## config.mk

```make
export PLATFORM = asap7
export DESIGN_NAME = alu_seq_nbit
export DESIGN_NICKNAME = d
export VERILOG_FILES = /design/src/rtl/alu_pkg.sv /design/src/rtl/alu_div_seq.sv /design/src/rtl/alu_seq_nbit.sv
export SDC_FILE = /design/constraint.sdc
export NUM_CORES = 1
export LEC_CHECK = 0
export BUFFER_PORTS_ARGS = -buffer_cell BUFx4_ASAP7_75t_R
export CAP_MARGIN = 20
export CORE_ASPECT_RATIO = 1.25
export CORE_UTILIZATION = 35
export CORNER = BC
export DETAILED_ROUTE_END_ITERATION = 10
export PLACE_DENSITY = 0.64
export SLEW_MARGIN = 20
export SYNTH_ARGS = -nofsm -noshare
export SYNTH_HDL_FRONTEND = slang
export SYNTH_HIERARCHICAL = 1
export SYNTH_MINIMUM_KEEP_SIZE = 0
export SYNTH_SLANG_ARGS = --single-unit
export TNS_END_PERCENT = 10
```

## constraint.sdc

```tcl
# times in ps, capacitances in fF
create_clock -name clk -period 520 [get_ports clk]
set_input_delay 52 -clock clk [delete_from_list [all_inputs] [get_ports clk]]
set_output_delay 52 -clock clk [all_outputs]
set_load 1 [all_outputs]
```

## src/rtl/alu_pkg.sv

```systemverilog
// alu_pkg: shared types and constants for the sequential N-bit ALU.
//   OP_W        : opcode width (fixed at 3, eight opcodes, all legal)
//   alu_op_e    : opcode encoding ADD..XOR
//   alu_state_e : control FSM states
//   is_div_op() : true for opcodes that run on the iterative divider
package alu_pkg;

    localparam int unsigned OP_W = 3;

    typedef enum logic [OP_W-1:0] {
        OpAdd = 3'd0,
        OpSub = 3'd1,
        OpMul = 3'd2,
        OpDiv = 3'd3,
        OpRem = 3'd4,
        OpAnd = 3'd5,
        OpOr  = 3'd6,
        OpXor = 3'd7
    } alu_op_e;

    typedef enum logic [1:0] {
        StIdle = 2'd0,
        StBusy = 2'd1,
        StHold = 2'd2
    } alu_state_e;

    function automatic logic is_div_op(alu_op_e op);
        return (op == OpDiv) || (op == OpRem);
    endfunction

endpackage

```

## src/rtl/alu_div_seq.sv

```systemverilog
// alu_div_seq: WIDTH-bit unsigned restoring divider, one quotient bit per cycle.
// Ports:
//   clk, rst_n          : clock, async active-low reset
//   start               : load operands (one cycle pulse)
//   dividend, divisor   : operands, sampled when start is high
//   done                : high during the cycle of the final iteration
//   quotient, remainder : result of the iteration in progress; valid when done is high,
//                         so the parent registers them on the same edge as the last step
//   dz                  : divisor was zero (quotient comes out all ones, remainder = dividend)
module alu_div_seq
    import alu_pkg::*;
#(
    parameter int unsigned WIDTH = 8
) (
    input  logic             clk,
    input  logic             rst_n,
    input  logic             start,
    input  logic [WIDTH-1:0] dividend,
    input  logic [WIDTH-1:0] divisor,
    output logic             done,
    output logic [WIDTH-1:0] quotient,
    output logic [WIDTH-1:0] remainder,
    output logic             dz
);

    localparam int unsigned CW = $clog2(WIDTH);
    localparam logic [CW-1:0] LAST = CW'(WIDTH - 1);

    logic [WIDTH-1:0] rem_q, quo_q, dsr_q;
    logic [CW-1:0]    cnt_q;
    logic             busy_q, dz_q;

    logic [WIDTH:0]   rem_sh, trial;
    logic             fits;
    logic [WIDTH-1:0] rem_nx, quo_nx;

    // Shift the next dividend bit into the partial remainder and try to subtract.
    // With a zero divisor every trial fits, which yields all-ones quotient and
    // remainder = dividend without any special casing.
    always_comb begin
        rem_sh = {rem_q, quo_q[WIDTH-1]};
        trial  = rem_sh - {1'b0, dsr_q};
        fits   = ~trial[WIDTH];
        rem_nx = fits ? trial[WIDTH-1:0] : rem_sh[WIDTH-1:0];
        quo_nx = {quo_q[WIDTH-2:0], fits};
    end

    assign done      = busy_q && (cnt_q == LAST);
    assign quotient  = quo_nx;
    assign remainder = rem_nx;
    assign dz        = dz_q;

    always_ff @(posedge clk or negedge rst_n) begin
        if (!rst_n) begin
            rem_q  <= '0;
            quo_q  <= '0;
            dsr_q  <= '0;
            cnt_q  <= '0;
            busy_q <= 1'b0;
            dz_q   <= 1'b0;
        end else if (start) begin
            rem_q  <= '0;
            quo_q  <= dividend;
            dsr_q  <= divisor;
            cnt_q  <= '0;
            busy_q <= 1'b1;
            dz_q   <= (divisor == '0);
        end else if (busy_q) begin
            rem_q <= rem_nx;
            quo_q <= quo_nx;
            cnt_q <= cnt_q + 1'b1;
            if (done) begin
                busy_q <= 1'b0;
            end
        end
    end

endmodule

```

## src/rtl/alu_seq_nbit.sv

```systemverilog
// alu_seq_nbit: registered N-bit ALU with valid/ready on both sides, status flags
// and a multi-cycle restoring divider. Holds exactly one result.
// Optional feature macro: ALU_MUL_HI_EN (drives out_hi with the MUL upper half;
// otherwise out_hi is tied to 0 and no high-half register exists).
// Ports:
//   clk, rst_n          : clock, async active-low reset
//   in_valid / in_ready : input handshake; in1, in2 operands; sel opcode
//   out_valid/out_ready : output handshake
//   out, out_hi         : result low half, MUL high half
//   flag_c, flag_z      : carry/borrow/product overflow, result is zero
//   flag_dz             : divide by zero
module alu_seq_nbit
    import alu_pkg::*;
#(
    parameter int unsigned WIDTH = 8
) (
    input  logic             clk,
    input  logic             rst_n,
    input  logic             in_valid,
    output logic             in_ready,
    input  logic [WIDTH-1:0] in1,
    input  logic [WIDTH-1:0] in2,
    input  logic [OP_W-1:0]  sel,
    output logic             out_valid,
    input  logic             out_ready,
    output logic [WIDTH-1:0] out,
    output logic [WIDTH-1:0] out_hi,
    output logic             flag_c,
    output logic             flag_z,
    output logic             flag_dz
);

    alu_state_e state_q, state_d;
    alu_op_e    op;

    logic [WIDTH-1:0]   out_q, out_d;
    logic               c_q, c_d, z_q, dz_q, dz_d;
    logic               is_rem_q;
    logic               load, accept;
    logic [WIDTH:0]     sum, diff;
    logic [2*WIDTH-1:0] prod;

    logic               div_start, div_done, div_dz;
    logic [WIDTH-1:0]   div_quo, div_rem;

`ifdef ALU_MUL_HI_EN
    logic [WIDTH-1:0] hi_q, hi_d;
`endif

    assign op = alu_op_e'(sel);

    // Gated by rst_n so nothing is offered upstream while reset is held.
    assign in_ready = rst_n && ((state_q == StIdle) || ((state_q == StHold) && out_ready));
    assign accept   = in_valid && in_ready;

    assign sum  = {1'b0, in1} + {1'b0, in2};
    assign diff = {1'b0, in1} - {1'b0, in2};
    assign prod = {{WIDTH{1'b0}}, in1} * {{WIDTH{1'b0}}, in2};

    always_comb begin
        state_d   = state_q;
        load      = 1'b0;
        div_start = 1'b0;
        out_d     = out_q;
        c_d       = 1'b0;
        dz_d      = 1'b0;
`ifdef ALU_MUL_HI_EN
        hi_d      = '0;
`endif
        unique case (state_q)
            StIdle, StHold: begin
                if (accept) begin
                    if (is_div_op(op)) begin
                        div_start = 1'b1;
                        state_d   = StBusy;
                    end else begin
                        load    = 1'b1;
                        state_d = StHold;
                        unique case (op)
                            OpAdd: begin
                                out_d = sum[WIDTH-1:0];
                                c_d   = sum[WIDTH];
                            end
                            OpSub: begin
                                out_d = diff[WIDTH-1:0];
                                c_d   = diff[WIDTH];
                            end
                            OpMul: begin
                                out_d = prod[WIDTH-1:0];
                                c_d   = |prod[2*WIDTH-1:WIDTH];
`ifdef ALU_MUL_HI_EN
                                hi_d  = prod[2*WIDTH-1:WIDTH];
`endif
                            end
                            OpAnd:        out_d = in1 & in2;
                            OpOr:         out_d = in1 | in2;
                            OpXor:        out_d = in1 ^ in2;
                            OpDiv, OpRem: out_d = out_q;
                            default:      out_d = out_q;
                        endcase
                    end
                end else if ((state_q == StHold) && out_ready) begin
                    state_d = StIdle;
                end
            end
            StBusy: begin
                if (div_done) begin
                    load    = 1'b1;
                    out_d   = is_rem_q ? div_rem : div_quo;
                    dz_d    = div_dz;
                    state_d = StHold;
                end
            end
            default: state_d = StIdle;
        endcase
    end

    always_ff @(posedge clk or negedge rst_n) begin
        if (!rst_n) begin
            state_q  <= StIdle;
            out_q    <= '0;
            c_q      <= 1'b0;
            z_q      <= 1'b0;
            dz_q     <= 1'b0;
            is_rem_q <= 1'b0;
        end else begin
            state_q <= state_d;
            if (div_start) begin
                is_rem_q <= (op == OpRem);
            end
            if (load) begin
                out_q <= out_d;
                c_q   <= c_d;
                z_q   <= (out_d == '0);
                dz_q  <= dz_d;
            end
        end
    end

`ifdef ALU_MUL_HI_EN
    always_ff @(posedge clk or negedge rst_n) begin
        if (!rst_n) begin
            hi_q <= '0;
        end else if (load) begin
            hi_q <= hi_d;
        end
    end
    assign out_hi = hi_q;
`else
    assign out_hi = '0;
`endif

    assign out       = out_q;
    assign flag_c    = c_q;
    assign flag_z    = z_q;
    assign flag_dz   = dz_q;
    assign out_valid = (state_q == StHold);

    alu_div_seq #(
        .WIDTH(WIDTH)
    ) u_div (
        .clk      (clk),
        .rst_n    (rst_n),
        .start    (div_start),
        .dividend (in1),
        .divisor  (in2),
        .done     (div_done),
        .quotient (div_quo),
        .remainder(div_rem),
        .dz       (div_dz)
    );

endmodule

```

==> flow_metrics.tcl, run 1 <==
set metrics [dict create \
    status "completed" \
    p_leak_uw 0.0640 \
    holdWs_ps 19.1 \
    critPathSlowestCell "FAx1" \
    ios 44 \
    yosysMostFrequentCell "INVx1" \
    diodes 0 \
    wl_um 2050 \
    path_delay_family "adder cells" \
    ys_warn_count 33 \
    finalCriticalPeriod_ps 462 \
    finalCritPeriodShare 0.889 \
    yosysUniqueCellTypes 49 \
    netlist_area_um2 92.6 \
    start_kind "input port" \
    routed_via_density 6.97 \
    synth_area_leader_cell "DFFASRHQNx1" \
    vias 6777 \
    rows 67 \
    cp_data_arrival_time_ps 503 \
    nNetsFinal 901 \
    ctsRootBufferMaster "BUFx4" \
    p_per_area_nw_per_um2 14200 \
    cts_sinks 43 \
    yosys-top-cells-area "DFFASRHQNx1 (18%), FAx1 (9.0%), AND2x2 (8.7%)" \
    clock_path_buffers 2 \
    utilization 0.384 \
    fmax_mhz 2160 \
    drt.antenna.violating_nets 0 \
    ys_ff_latch 43 \
    die_w_um 16.5 \
    rsz0062_at_grt "false" \
    die_h_um 20.2 \
    worstMarginPinSlew_ps 121 \
    crit_chain "BUFx4 > AND2x2 > XNOR2x2 > XNOR2x2 > FAx1 > INVx1 > FAx1 > INVx1 > FAx1 > XOR2x2 > NAND2x1 > OR4x1 > OAI21x1 > OR3x1 > XNOR2x2 > OR5x1 > OR3x1 > OA31x2" \
    crit_path_end_kind "register" \
    place_congestion 0.594 \
    yosys_most_used_dff "DFFASRHQNx1" \
    required_ps 560 \
    synthCells 782 \
    post-cts-setup-buffers 0 \
    path_buf_inv 3 \
    ys_seq_area_frac 0.176 \
    multi_input_area_um2 66.6 \
    cts_tree "done" \
    place_hpwl_um 1650 \
    yosys-top-cells-count "INVx1 (112), AND2x2 (92), BUFx2 (53), AO21x1 (52), NAND2x1 (48)" \
    n_fill_cell 1380 \
    fin_skew_ps 3.43 \
    grt_pass1_vias 6269 \
    slew_viol_final 0 \
    cts_htree_levels 2 \
    relSlewSlack 0.621 \
    critPathMaxStageDelay_ps 76 \
    clkLatencyLatePin_ps 44 \
    wl_per_cell_um 2.11 \
    overflow 0 \
    seq_area_um2 16.3 \
    hold_class "input port to async pin" \
    die-area_um2 334 \
    cts-hold-fix-buffers 0 \
    finalPower_uw 1430 \
    track_usage 0.0738 \
    ir_worst_vdd_mv 4.58 \
    detail_route.iter0.violations 114 \
    cp_max_fo 9 \
    final_cells 972 \
    firstDrtPassIters 4 \
    avgSynthCellArea_um2 0.118 \
    synthToLayoutAreaGrowth_pct 8.63 \
    max_cap_violations 0 \
    crit_type "input port to register" \
    dp.cells 964 \
    grt_max_degree 45 \
    start_util 0.354 \
    core_um2 262 \
    postSynth.asyncResetShare 1.00 \
    clk_pin_slew_ps 21 \
    final-hold-violation-count 0 \
    portBuffers 35 \
    ff2ff_setup_slack_ps 114 \
    setup_viol 0 \
    setup_tns_ps 0 \
    drc_errors 0 \
    cts_buffers 5 \
    cts-resized-gates 0 \
    synth_top_area_frac 0.176 \
    grt_pass1_wl_um 3250 \
    drive_gt1_frac 0.383 \
]
layout by cell type (no fill, tap or decap), types with 4 or more instances in the layout:
cell type | Yosys | routed
XOR2x2 | 21 | 21
NAND2x1 | 48 | 48
OR4x1 | 7 | 7
XNOR2x2 | 46 | 46
TIEHIx1 | 2 | 43
AO32x1 | 12 | 12
AND2x2 | 92 | 92
BUFx4 | 0 | 40
XNOR2x1 | 7 | 7
AND4x1 | 10 | 10
OAI21x1 | 11 | 11
OR5x1 | 5 | 5
OA211x2 | 16 | 16
OA21x2 | 15 | 15
AO21x1 | 52 | 52
DFFASRHQNx1 | 43 | 43
TIELOx1 | 1 | 8
MAJx2 | 27 | 27
NOR2x1 | 25 | 25
AO222x2 | 6 | 6
AO221x1 | 5 | 5
OR2x2 | 12 | 12
OR3x1 | 27 | 27
FAx1 | 41 | 41
OAI22x1 | 4 | 4
AND3x1 | 34 | 34
BUFx3 | 2 | 24
INVx1 | 112 | 112
AO22x1 | 5 | 5
OA31x2 | 5 | 5
AOI21x1 | 7 | 7
layer usage:
metal	track usage	wire (um)	vias up	part of all wire
M5	0.0150	44	0	0.021
M2	0.163	730	3869	0.36
M4	0.00532	127	36	0.062
M7	0	0	-	0
M1	-	-	2545	-
M6	0	0	0	0
M3	0.169	1150	327	0.56
path summary, 6_finish.rpt:
kind | from | endpoint | cells past startpoint
worst min register to register | u_div/dz | flag_dz | 2
worst min-delay path | rst_n | u_div/rem_q[1] | 1
min in group clk | in2[3] | u_div/dsr_q[3] | 2
max in group asynchronous | rst_n | out[7] | 1
worst max-delay path | in1[4] | flag_c | 18
worst max register to register | u_div/dsr_q[0] | flag_z | 16
worst reg2reg max path, stage delays in order (launching register included):
cell,delay [ps]
DFFASRHQNx1,47
INVx1,12
AND2x2,20
FAx1,25
MAJx2,25
OA21x2,21
OA31x2,24
XOR2x2,35
INVx3,24
AND2x2,26
AO21x1,18
AO21x1,16
AO22x1,19
AO21x1,18
OR5x1,35
NOR2x1,8
AO32x2,20
sequential cells by signal, summed over array words and instances, names as in the netlist:
name and flops:
flag_dz 1, state_q 2, flag_c 1, flag_z 1
u_div/dz 1, u_div/busy_q 1, is_rem_q 1, out 8
u_div/rem_q 8, u_div/cnt_q 3, u_div/dsr_q 8, u_div/quo_q 8
through the flow:
stage               setup slack (ps)  cell area [um2]
floorplan                       20.0             94.7
global placement                11.4             99.7
detailed placement              11.5             99.7
CTS                             56.2              101
global route                    40.7              101
finish                          57.6              101
final cells by class:
| class | count | area share |
|---|---|---|
| repair buffers | 59 | 0.0564 |
| clock inverters | 1 | 0.000870 |
| inverters | 113 | 0.0494 |
| clock buffers | 7 | 0.00812 |
| well taps | 134 | 0.0389 |
| multi-input cells | 564 | 0.662 |
| tie cells | 51 | 0.0222 |
| flip-flops and latches | 43 | 0.162 |
logic make-up (layout without fill, tap and decap cells):
kind of cell,after synthesis,count (layout),share of synthesized area
XOR/XNOR,74,74,0.129
other,3,51,0.00142
adder cells (fa/ha/maj),68,68,0.129
buffers and inverters,172,180,0.103
flip-flops,43,43,0.176
AND/OR/NAND/NOR,268,268,0.262
AO/OA/AOI/OAI,154,154,0.199
power by group:
group          internal [uW]  switching [uW]  total, uW
clock                   39.8            44.8       84.6
combinational            568             514       1080
sequential               202            60.8        263
total                    810             619       1430
Power figures use the tool's default switching activity.
==> run 2: changes to the inputs <==
- GPL_TIMING_DRIVEN: default -> 0
==> run 2 against run 1 <==
Utilization is 0.89 points higher. Routed wire length is 1.3% higher. Cell count is 3.6% higher. Die area stayed put. Largest power group unchanged. Highest routed layer unchanged.
==> flow_metrics.tcl, run 2 (same netlist as run 1, synthesis figures left out) <==
set metrics [dict create \
    slew_viol_final 0 \
    cts_tree "done" \
    relSlewSlack 0.713 \
    diodes 0 \
    pwr-share-clk 0.051 \
    final_cells 1007 \
    vias 6998 \
    drive_gt1_frac 0.408 \
    drt.antenna.violating_nets 0 \
    critPathSlowestCell "FAx1" \
    rows 67 \
    clk_pin_slew_ps 22 \
    status "completed" \
    power_switching_uw 628 \
    place_congestion 0.574 \
    cp_max_fo 10 \
    die-area_um2 334 \
    wl_per_cell_um 2.06 \
    place_hpwl_um 1680 \
    cts_sinks 43 \
    cp_data_arrival_time_ps 544 \
    track_usage 0.0748 \
    m2_usage 0.166 \
    place_area_um2 102 \
    cts_buffers 5 \
    portBuffers 34 \
    crit_chain "BUFx4 > BUFx2 > BUFx2 > AND2x2 > XNOR2x2 > FAx1 > INVx1 > FAx1 > INVx1 > FAx1 > XOR2x2 > NAND2x1 > OR4x1 > OAI21x1 > OR3x1 > XNOR2x2 > OR5x1 > OR3x1 > OA31x2" \
    critPathCapture "flag_c" \
    start_util 0.354 \
    path_delay_family "simple AND/OR/NAND/NOR gates" \
    crit_top_cell "FAx1" \
    swShare 0.431 \
    clkLatencyLatePin_ps 45 \
    comb_power_share 0.771 \
    ios 44 \
    crit_path_end_kind "register" \
    worstMarginPinSlew_ps 91.9 \
    setup_tns_ps 0 \
    routed_via_density 6.95 \
    p_leak_uw 0.0657 \
    cp.depth 19 \
    utilization 0.393 \
    p_per_area_nw_per_um2 14200 \
    cts-hold-fix-buffers 0 \
    startpoint "in2[6]" \
    core_um2 262 \
    drc_errors 0 \
    finalCritPeriodShare 0.968 \
    detail_route.iter0.violations 99 \
    grt_max_degree 45 \
    start_kind "input port" \
    ff2ff_path_depth 17 \
    dp.cells 998 \
    max_cap_violations 0 \
    synthToLayoutAreaGrowth_pct 11.1 \
    finalWorstSetupSlack_ps 16.7 \
    layout_common_cells "INVx1 (112), AND2x2 (92), BUFx2 (53)" \
    seqPwrFrac 0.178 \
    ff2ff_setup_slack_ps 120 \
    p_int_uw 830 \
    place_ws_ps -31.1 \
    fin_skew_ps 3.96 \
    stdcell_area_um2 103 \
    post-cts-setup-buffers 0 \
    setup_viol 0 \
    finalCriticalPeriod_ps 503 \
    grt_pass1_wl_um 3280 \
    top_usage_layer "M3" \
    n_fill_cell 1381 \
    overflow 0 \
    firstDrtPassIters 4 \
    final-hold-violation-count 0 \
    hold_class "input port to async pin" \
    grt_use_m4 0.00786 \
    final_common_cell "INVx1" \
    fmax_mhz 1990 \
    rsz0062_at_grt "false" \
    clock_path_buffers 2 \
    wl_um 2080 \
    critPathMaxStageDelay_ps 70 \
    required_ps 561 \
    cts_htree_levels 2 \
    nNetsFinal 936 \
    path_buf_inv 5 \
    cts-resized-gates 0 \
    grt_pass1_vias 6473 \
    regToRegStartpoint "u_div/dsr_q[0]" \
    r2r_end "flag_z" \
    ir_worst_vdd_mv 4.80 \
    die_h_um 20.2 \
    crit_type "input port to register" \
    die_w_um 16.5 \
    ctsRootBufferMaster "BUFx4" \
    use_m3 0.171 \
]
==> run 2: cell count changes in the layout (fill, tap and decap cells not counted) <==
cell,previous run,this run
BUFx2,1,53
BUFx6f,0,3
BUFx12,1,0
BUFx3,24,3
BUFx4f,0,1
INVx3,1,3
BUFx4,40,39
==> run 2: stage by stage <==
| stage | total power (uW) | hold slack [ps] |
|---|---|---|
| 2_1_floorplan | 1250 | 35.1 |
| 3_3_place_gp | 1380 | 48.5 |
| 3_5_place_dp | 1390 | 49.7 |
| 4_1_cts | 1460 | 19.7 |
| 5_1_grt | 1510 | 19.8 |
| 6_report | 1460 | 17.4 |
==> run 2: metal layers <==
| layer | wire length [um] | vias to the layer above | part of all wire |
|---|---|---|---|
| M1 | - | 2613 | - |
| M2 | 755 | 4044 | 0.36 |
| M3 | 1150 | 307 | 0.55 |
| M4 | 141 | 34 | 0.068 |
| M5 | 34 | 0 | 0.016 |
| M6 | 0 | 0 | 0 |
| M7 | 0 | - | 0 |
==> run 2: how the worst min path moves through the flow <==
stage,endpoint,cells after the start,slack (ps),from
2_1_floorplan,flag_c,0,35,rst_n
3_3_place_gp,flag_z,2,49,flag_z
6_report,u_div/dsr_q[3],1,17,rst_n
5_1_grt,u_div/rem_q[2],1,20,rst_n
3_5_place_dp,flag_z,2,50,flag_z
4_1_cts,u_div/dsr_q[3],1,20,rst_n
==> run 2: layout make-up <==
type | instances | area, um2 | area share
Buffer | 59 | 4.59 | 0.0446
Clock buffer | 5 | 0.510 | 0.00496
Clock inverter | 3 | 0.233 | 0.00227
Inverter | 113 | 4.97 | 0.0483
Multi-Input combinational cell | 564 | 66.6 | 0.647
Sequential cell | 43 | 16.3 | 0.158
Tap cell | 134 | 3.91 | 0.0380
Tie cell | 51 | 2.23 | 0.0217
Timing Repair Buffer | 35 | 3.56 | 0.0346
==> run 2: worst register-to-register path, stage delays in order, from the launching register on <==
cell and delay, ps:
DFFASRHQNx1 49, INVx1 13, AND2x2 21, FAx1 24, MAJx2 25, OA21x2 21
OA31x2 24, XOR2x2 35, INVx3 10, BUFx6f 17, AND2x2 16, AO21x1 16
AO21x1 16, AO22x1 19, AO21x1 18, OR5x1 36, NOR2x1 9, AO32x2 21
==> run 2: power groups by stage <==
stage | registers, uW | clock network [uW] | logic, uW
after CTS | 260 | 74.1 | 1130
after detailed placement | 264 | 0 | 1120
after floorplan | 256 | 0 | 994
after global routing | 264 | 76.2 | 1170
after global placement | 263 | 0 | 1120
final | 260 | 73.9 | 1120
==> run 3: changes to the inputs <==
- PLACE_DENSITY: 0.64 -> default
- REMOVE_ABC_BUFFERS: default -> 1
==> run 3 against run 2 <==
Via count decreased by 6.6%. Clock power decreased by 2%. Non-clock buffer count decreased by 57. Register-to-register slack got worse by 4 ps. Cell count decreased by 5.7%. Design area decreased by 4.3%. Critical path depth decreased by 2. Critical path type unchanged. Critical endpoint unchanged. Largest cell class unchanged.
==> flow_metrics.tcl, run 3 (same netlist as run 1, synthesis figures left out) <==
set metrics [dict create \
    pwr-share-clk 0.052 \
    track_usage 0.0723 \
    crit_path_end_kind "register" \
    place_area_um2 97.6 \
    final-hold-violation-count 0 \
    critPathSlowestCell "FAx1" \
    drive_gt1_frac 0.366 \
    required_ps 560 \
    cp_max_fo 22 \
    p_int_uw 788 \
    nNetsFinal 879 \
    start_util 0.354 \
    detail_route.iter0.violations 200 \
    p_per_area_nw_per_um2 14200 \
    rows 67 \
    seqPwrFrac 0.197 \
    r2r_end "flag_z" \
    place_ws_ps -59.4 \
    finalCritPeriodShare 0.951 \
    n_fill_cell 1419 \
    comb_power_share 0.751 \
    clk_pin_slew_ps 21 \
    fmax_mhz 2020 \
    grt_pass1_wl_um 3150 \
    place_congestion 0.562 \
    swShare 0.436 \
    final_common_cell "INVx1" \
    cp_data_arrival_time_ps 534 \
    portBuffers 35 \
    place_hpwl_um 1530 \
    ios 44 \
    hold_class "input port to async pin" \
    critPathMaxStageDelay_ps 93 \
    wl_per_cell_um 2.09 \
    routed_via_density 6.88 \
    path_delay_family "adder cells" \
    vias 6536 \
    top_usage_layer "M3" \
    power_switching_uw 609 \
    finalPower_uw 1400 \
    ir_worst_vdd_mv 4.01 \
    max_cap_violations 0 \
    dr_wl_m4_um 98 \
    utilization 0.376 \
    regToRegStartpoint "u_div/quo_q[7]" \
    cts_tree "done" \
    cts_htree_levels 2 \
    ff2ff_setup_slack_ps 116 \
    stdcell_area_um2 98.5 \
    cts-resized-gates 0 \
    relSlewSlack 0.328 \
    drc_errors 0 \
    cts_sinks 43 \
    crit_chain "BUFx4 > AND2x2 > XNOR2x2 > XNOR2x2 > FAx1 > INVx1 > FAx1 > INVx1 > FAx1 > OA211x2 > AOI21x1 > AND2x2 > XNOR2x2 > OR4x1 > OR5x1 > OR3x1 > OA31x2" \
    rsz0062_at_grt "false" \
    layout_common_cells "INVx1 (112), AND2x2 (92), AO21x1 (52)" \
    firstDrtPassIters 4 \
    finalWorstSetupSlack_ps 25.6 \
    start_kind "input port" \
    drt.antenna.violating_nets 0 \
    fin_skew_ps 3.84 \
    m3_wirelength_um 1100 \
    crit_type "input port to register" \
    use_m3 0.166 \
    worstMarginPinSlew_ps 215 \
    core_um2 262 \
    cts_buffers 5 \
    synthToLayoutAreaGrowth_pct 6.38 \
    m2_usage 0.159 \
    slew_viol_final 0 \
    path_buf_inv 3 \
    clkLatencyLatePin_ps 44 \
    grt_max_degree 45 \
    ff2ff_path_depth 15 \
    ctsRootBufferMaster "BUFx4" \
    die-area_um2 334 \
    diodes 0 \
    setup_viol 0 \
    die_h_um 20.2 \
    grt_pass1_vias 6122 \
    status "completed" \
    wl_um 1990 \
    grt_use_m4 0.00890 \
    clock_path_buffers 2 \
    p_leak_uw 0.0624 \
    finalCriticalPeriod_ps 494 \
    die_w_um 16.5 \
    overflow 0 \
    m2_length_um 759 \
]
run 3: power groups by stage:
stage	clock network, uW	registers (uW)	logic, uW
2_1_floorplan	0	269	917
3_3_place_gp	0	279	1050
3_5_place_dp	0	279	1050
4_1_cts	73.1	275	1050
5_1_grt	76.7	281	1100
6_report	72.2	275	1050
run 3: how the worst max path moves through the flow:
stage,from,to,depth (start not counted)
after floorplan,in2[5],flag_c,13
after global placement,in1[6],flag_c,14
after detailed placement,in1[6],flag_c,14
after CTS,in2[6],flag_c,17
after global routing,in2[6],flag_c,17
final,in2[6],flag_c,17
run 3: repair_timing:
action	CTS	global route
endpoints found under the setup margin	1	0
hold buffers	0	0
setup buffers	2	0
run 3: final cells by class:
type	instances	area, um2	area share
clock buffer	5	0.510	0.00518
clock inverter	3	0.233	0.00237
inverter	113	4.97	0.0505
multi-input combinational	564	66.6	0.676
sequential	43	16.3	0.166
tap	134	3.91	0.0397
tie	51	2.23	0.0226
timing repair buffer	37	3.75	0.0380
run 3: per-layer routing:
metal  up-vias  share of wire
M7           -              0
M6           0              0
M5           0          0.016
M4          24          0.049
M3         236           0.55
M2        3775           0.38
M1        2501              -
run 3: metrics by stage:
step / setup TNS [ps] / instances / hold slack [ps]
after floorplan: 0 / 771 / 35.1
after global placement: -59.1 / 940 / 50.6
after detailed placement: -59.4 / 940 / 50.8
after CTS: 0 / 950 / 19.4
after global routing: 0 / 950 / 18.6
final: 0 / 950 / 16.1
